==> src/rtl/window_gen_2x2_if.sv <==
// window_gen_2x2_if: pixel-in / window-out bundle for window_gen_2x2.
//   master : pixel producer side (drives Data_In/Valid_In, sees the windows)
//   slave  : window generator side
// Signals:
//   Data_In, Valid_In        raster-order pixel and its qualifier
//   Data_Out0..3             window TL, TR, BL, BR
//   Valid_Out                window qualifier
//   Frame_Done               pulse with the last window of a frame
interface window_gen_2x2_if #(
    parameter int DATA_WIDTH = 32
);
    logic [DATA_WIDTH-1:0] Data_In;
    logic                  Valid_In;
    logic [DATA_WIDTH-1:0] Data_Out0;
    logic [DATA_WIDTH-1:0] Data_Out1;
    logic [DATA_WIDTH-1:0] Data_Out2;
    logic [DATA_WIDTH-1:0] Data_Out3;
    logic                  Valid_Out;
    logic                  Frame_Done;

    modport master (
        output Data_In, Valid_In,
        input  Data_Out0, Data_Out1, Data_Out2, Data_Out3, Valid_Out, Frame_Done
    );

    modport slave (
        input  Data_In, Valid_In,
        output Data_Out0, Data_Out1, Data_Out2, Data_Out3, Valid_Out, Frame_Done
    );
endinterface

==> src/rtl/window_gen_2x2.sv <==
// window_gen_2x2: turns a raster pixel stream into 2x2 stride-1 windows
// (no padding) for the 2x2 convolution core. One line buffer holds the
// previous row; two left-column registers hold the previous column.
// Ports:
//   clk  rising-edge clock
//   rst  asynchronous active-low reset
//   bus  window_gen_2x2_if.slave (Data_In/Valid_In in, Data_Out0..3,
//        Valid_Out, Frame_Done out; outputs registered, latency 1)
// No backpressure: every window must be taken by the consumer.
module window_gen_2x2 #(
    parameter int DATA_WIDTH = 32,
    parameter int IMG_WIDTH  = 8,
    parameter int IMG_HEIGHT = 8
) (
    input  logic              clk,
    input  logic              rst,
    window_gen_2x2_if.slave   bus
);
    localparam int CW = $clog2(IMG_WIDTH);
    localparam int RW = $clog2(IMG_HEIGHT);

    typedef enum logic {FILL, STREAM} state_t;

    state_t                state, state_nxt;
    logic [CW-1:0]         col;
    logic [RW-1:0]         row;
    logic                  accept;
    logic                  col_last, frame_last;
    logic                  win_vld;
    logic [1:0]            vld_pipe;
    logic                  done_q;

    logic [DATA_WIDTH-1:0] line_buf [IMG_WIDTH];
    logic [DATA_WIDTH-1:0] top_right;
    logic [DATA_WIDTH-1:0] left_top, left_bot;
    logic [DATA_WIDTH-1:0] out0_q, out1_q, out2_q, out3_q;

    assign accept     = bus.Valid_In;
    assign col_last   = (col == CW'(IMG_WIDTH - 1));
    assign frame_last = col_last && (row == RW'(IMG_HEIGHT - 1));
    // Combinational read happens before the same-edge write below,
    // so this is still the previous row's pixel at this column.
    assign top_right  = line_buf[col];

    // Column 0 has no left neighbour, and row 0 has no row above.
    assign win_vld     = accept && (state == STREAM) && (col != '0);
    assign vld_pipe[0] = win_vld;

    // ---------------- FSM ----------------
    always_ff @(posedge clk or negedge rst) begin
        if (!rst) state <= FILL;
        else      state <= state_nxt;
    end

    always_comb begin
        state_nxt = state;
        case (state)
            FILL:    if (accept && col_last)   state_nxt = STREAM;
            STREAM:  if (accept && frame_last) state_nxt = FILL;
            default: state_nxt = FILL;
        endcase
    end

    // ---------------- raster counters ----------------
    always_ff @(posedge clk or negedge rst) begin
        if (!rst) begin
            col <= '0;
            row <= '0;
        end else if (accept) begin
            if (col_last) begin
                col <= '0;
                row <= (row == RW'(IMG_HEIGHT - 1)) ? '0 : row + 1'b1;
            end else begin
                col <= col + 1'b1;
            end
        end
    end

    // ---------------- line buffer (contents need no reset) ----------------
    always_ff @(posedge clk) begin
        if (accept) line_buf[col] <= bus.Data_In;
    end

    // ---------------- left column ----------------
    always_ff @(posedge clk or negedge rst) begin
        if (!rst) begin
            left_top <= '0;
            left_bot <= '0;
        end else if (accept) begin
            left_top <= top_right;
            left_bot <= bus.Data_In;
        end
    end

    // ---------------- output stage ----------------
    // Data holds between windows; only the qualifiers drop.
    always_ff @(posedge clk or negedge rst) begin
        if (!rst) begin
            vld_pipe[1] <= 1'b0;
            done_q      <= 1'b0;
            out0_q      <= '0;
            out1_q      <= '0;
            out2_q      <= '0;
            out3_q      <= '0;
        end else begin
            vld_pipe[1] <= vld_pipe[0];
            done_q      <= win_vld && frame_last;
            if (win_vld) begin
                out0_q <= left_top;
                out1_q <= top_right;
                out2_q <= left_bot;
                out3_q <= bus.Data_In;
            end
        end
    end

    assign bus.Data_Out0  = out0_q;
    assign bus.Data_Out1  = out1_q;
    assign bus.Data_Out2  = out2_q;
    assign bus.Data_Out3  = out3_q;
    assign bus.Valid_Out  = vld_pipe[1];
    assign bus.Frame_Done = done_q;
endmodule

==> src/flat_wrapper.sv <==
// flat-port wrapper written by rule: the top's interface ports become plain ports
module window_gen_2x2_flat 
#(
    parameter int DATA_WIDTH = 32,
    parameter int IMG_WIDTH  = 8,
    parameter int IMG_HEIGHT = 8
)
  (clk, rst, bus_Data_In, bus_Valid_In, bus_Data_Out0, bus_Data_Out1, bus_Data_Out2, bus_Data_Out3, bus_Valid_Out, bus_Frame_Done);
  window_gen_2x2_if #(.DATA_WIDTH(DATA_WIDTH)) bus_i ();
  input  logic clk;
  input  logic rst;
  input wire logic [$bits(bus_i.Data_In)-1:0] bus_Data_In;
  input wire logic [$bits(bus_i.Valid_In)-1:0] bus_Valid_In;
  output wire logic [$bits(bus_i.Data_Out0)-1:0] bus_Data_Out0;
  output wire logic [$bits(bus_i.Data_Out1)-1:0] bus_Data_Out1;
  output wire logic [$bits(bus_i.Data_Out2)-1:0] bus_Data_Out2;
  output wire logic [$bits(bus_i.Data_Out3)-1:0] bus_Data_Out3;
  output wire logic [$bits(bus_i.Valid_Out)-1:0] bus_Valid_Out;
  output wire logic [$bits(bus_i.Frame_Done)-1:0] bus_Frame_Done;
  assign bus_i.Data_In = bus_Data_In;
  assign bus_i.Valid_In = bus_Valid_In;
  assign bus_Data_Out0 = bus_i.Data_Out0;
  assign bus_Data_Out1 = bus_i.Data_Out1;
  assign bus_Data_Out2 = bus_i.Data_Out2;
  assign bus_Data_Out3 = bus_i.Data_Out3;
  assign bus_Valid_Out = bus_i.Valid_Out;
  assign bus_Frame_Done = bus_i.Frame_Done;
  window_gen_2x2 #(.DATA_WIDTH(DATA_WIDTH), .IMG_WIDTH(IMG_WIDTH), .IMG_HEIGHT(IMG_HEIGHT)) u_core (.clk(clk), .rst(rst), .bus(bus_i));
endmodule
==> config.mk <==
export PLATFORM = ihp-sg13g2
export DESIGN_NAME = window_gen_2x2_flat
export DESIGN_NICKNAME = d
export VERILOG_FILES = /design/src/rtl/window_gen_2x2_if.sv /design/src/rtl/window_gen_2x2.sv /design/src/flat_wrapper.sv
export SDC_FILE = /design/constraint.sdc
export NUM_CORES = 1
export LEC_CHECK = 0
export BUFFER_PORTS_ARGS = -buffer_cell sg13g2_buf_2
export CORE_MARGIN = 22
export CORE_UTILIZATION = 25
export CTS_CLUSTER_SIZE = 7
export DETAILED_ROUTE_END_ITERATION = 12
export PLACE_DENSITY = 0.52
export SYNTH_ARGS = -nofsm -noshare
export SYNTH_HDL_FRONTEND = slang
export SYNTH_SLANG_ARGS = --single-unit
==> constraint.sdc <==
create_clock -name clk -period 1.6 [get_ports clk]
set_input_delay 0.24 -clock clk [delete_from_list [all_inputs] [get_ports clk]]
set_output_delay 0.24 -clock clk [all_outputs]
set_load 0.005 [all_outputs]
==> impl_metrics.tcl <==
set metrics [dict create \
    antenna_found_initial 0 \
    numClockSinks 457 \
    yosysWarnings 1 \
    grt_max_degree 17 \
    root_buffer "buf_16" \
    n_tap_cell 0 \
    dr.pass1.iters 4 \
    wirelength_um 72300 \
    critPathCaptureType "register" \
    crit_arrival_ns 1.72 \
    die-area_um2 180000 \
    ir_drop_v 0.0139 \
    start_kind "register" \
    rsz0062_at_grt "false" \
    vias_per_cell 5.85 \
    maxCapViolCount 0 \
    rr_worst_depth 7 \
    wl_per_cell_um 35.9 \
    cp.required_ns 1.81 \
    gr-usage-all-layers 0.0527 \
    synth_top_flop_cell "dfrbpq_1" \
    final.min_clock_period_ns 1.51 \
    grt_pass1_wl_um 107000 \
    rr_startpoint "u_core.col[2]" \
    hold_path.class "input port to register" \
    syn_area_um2 36100 \
    num_vias 11769 \
    final_nets 2033 \
    overflow 0 \
    syn_avg_cell_area_um2 26.1 \
    setup_viol 0 \
    core_um2 144000 \
    leakage_nw 6530 \
    yosysSeqAreaShare 0.620 \
    whs_path_depth 2 \
    worstPathMaxFanout 8 \
    whs_ns 0.108 \
    status "finished, violations left" \
    cts_tree "done" \
    power_density_nw_per_um2 1080 \
    grt_pass1_vias 13416 \
    violations "max-fanout violations" \
    hold_end "u_core.left_bot[7]" \
    drive_above_1_share 0.186 \
    postCtsHoldBufs 0 \
    htreeDepth 4 \
    gp_congestion 0.477 \
    slew_headroom 0.849 \
    synth_cell_types 34 \
    fp.dieH_um 424 \
    antenna_left 0 \
    clk_pin_slew_ns 0.03 \
    tightest_slew_ns 0.378 \
    clk_latency_ns 0.34 \
    tns_ns 0 \
    drt_iter0_markers 351 \
    worst-setup-path-type "register to register" \
    utilization 0.311 \
    min-delay-start "bus_Data_In[7]" \
    drv_fanout 1 \
    hold_viol 0 \
    die_x_um 424 \
    drv_slew 0 \
    n_antenna_cell 0 \
    cts_made_buffers 83 \
    ys_ff_latch 457 \
    r2r_setup_slack_ns 0.09 \
    initial_utilization 0.252 \
    synth_cells 1387 \
    dp_hpwl_um 54400 \
    synthToLayoutAreaGrowth_pct 23.4 \
    r2r_end "u_core.left_top[7]" \
    io_buffer_count 164 \
    drc 0 \
    num_io_pins 165 \
    num_rows 100 \
    fmax_mhz 662 \
    finClkSkew_ns 0.0137 \
    min_period_over_period 0.943 \
    cts_buffer_depth 3 \
]
[state kept, by name (all words and copies together), names as in the netlist, 32 cells and up]
signal                cells
u_core.line_buf         256
u_core.bus.Data_Out0     32
u_core.bus.Data_Out1     32
u_core.bus.Data_Out2     32
u_core.bus.Data_Out3     32
u_core.left_bot          32
u_core.left_top          32
[power by group]
group,switching [mW],total (mW),internal (mW)
registers,1.76,24.3,22.5
logic,4.82,11.4,6.55
clock network,3.90,12.7,8.83
total,10.5,48.4,37.9
[worst max-delay path, stage by stage (launching register included)]
cell      delay [ns]
dfrbpq_1        0.27
buf_4           0.19
buf_1           0.19
and3_1          0.16
a21oi_1         0.04
o21ai_1         0.28
buf_4           0.19
mux2_1          0.09
[Yosys cell counts (16+ instances only)]
master    number  share of area
a21oi_1       38         0.0095
a221oi_1      20         0.0080
a22oi_1       24         0.0072
buf_1         42         0.0084
buf_2         37         0.0093
buf_4         16         0.0064
buf_8         29          0.019
dfrbpq_1     457           0.62
mux2_1       511           0.26
nand2_1       42         0.0084
nand2b_1      16         0.0040
nor2_1        29         0.0058
nor2b_1       18         0.0045
o21ai_1       42          0.011
[through the flow]
stage	instance area [um^2]	instances	worst slack, ns	power (mW)
after floorplan	38000	1642	0.541	31.8
after global placement	40200	1913	0.0845	35.8
after detailed placement	40200	1913	0.0743	36.0
after CTS	44600	2012	0.0805	48.9
after global routing	44600	2012	0.0459	50.7
final	44600	2012	0.0906	48.4
[worst max-delay path by stage]
stage | from | to | slack (ns) | cells after the start
floorplan | bus_Valid_In | u_core.line_buf[1][10] | 0.54 | 5
global placement | u_core.col[0] | u_core.left_top[2] | 0.08 | 8
detailed placement | u_core.col[0] | u_core.left_top[2] | 0.07 | 8
CTS | u_core.col[0] | u_core.left_top[2] | 0.08 | 8
global route | u_core.col[2] | u_core.left_top[7] | 0.05 | 7
finish | u_core.col[2] | u_core.left_top[7] | 0.09 | 7
[cell type report]
class                      count  area, um^2
clock buffer                  98        4420
clock inverter                 1        7.26
fill                        9073       98900
inverter                       4        27.2
multi-input combinational    799       12100
sequential                   457       22400
tie                          256        1860
timing repair buffer         397        3830
[timing repair]
action                                  4_1_cts  5_1_grt
setup buffers                                 0        0
endpoints found under the setup margin        0        2
resized for setup                             0        2
[cell families (layout without fill, tap and decap cells)]
kind of cell,count (synthesis),count (layout),share of synthesized area
compound gates,124,124,0.0353
xor+xnor,5,5,0.00201
buf+inv,130,500,0.0464
flops,457,457,0.620
mux,511,511,0.257
other cells,1,256,0.000201
simple gates,159,159,0.0399
[layout by cell type, fill, tap and decap left out, types with 2 or more instances in the layout]
cell      synthesis  final
mux2_1          511    511
dfrbpq_1        457    456
tiehi             1    256
buf_2            37    221
buf_1            42    135
buf_16            2     98
nand2_1          42     42
o21ai_1          42     42
a21oi_1          38     38
nor2_1           29     29
buf_8            29     25
a22oi_1          24     24
a221oi_1         20     20
nor2b_1          18     18
nand2b_1         16     16
buf_4            16     16
and2_1           13     13
and4_1           13     13
nand3_1           8      8
and3_1            5      5
nor2_2            5      5
inv_2             3      4
xnor2_1           3      3
nand2_2           2      2
xor2_1            2      2
[per-layer routing]
| metal | wire, um | track usage | up-vias |
|---|---|---|---|
| Metal4 | 503 | 0 | 0 |
| Metal1 | - | - | 6272 |
| Metal5 | 0 | 0 | - |
| Metal2 | 35500 | 0.115 | 5446 |
| Metal3 | 36200 | 0.0972 | 51 |
(Power assumes the default switching activity.)
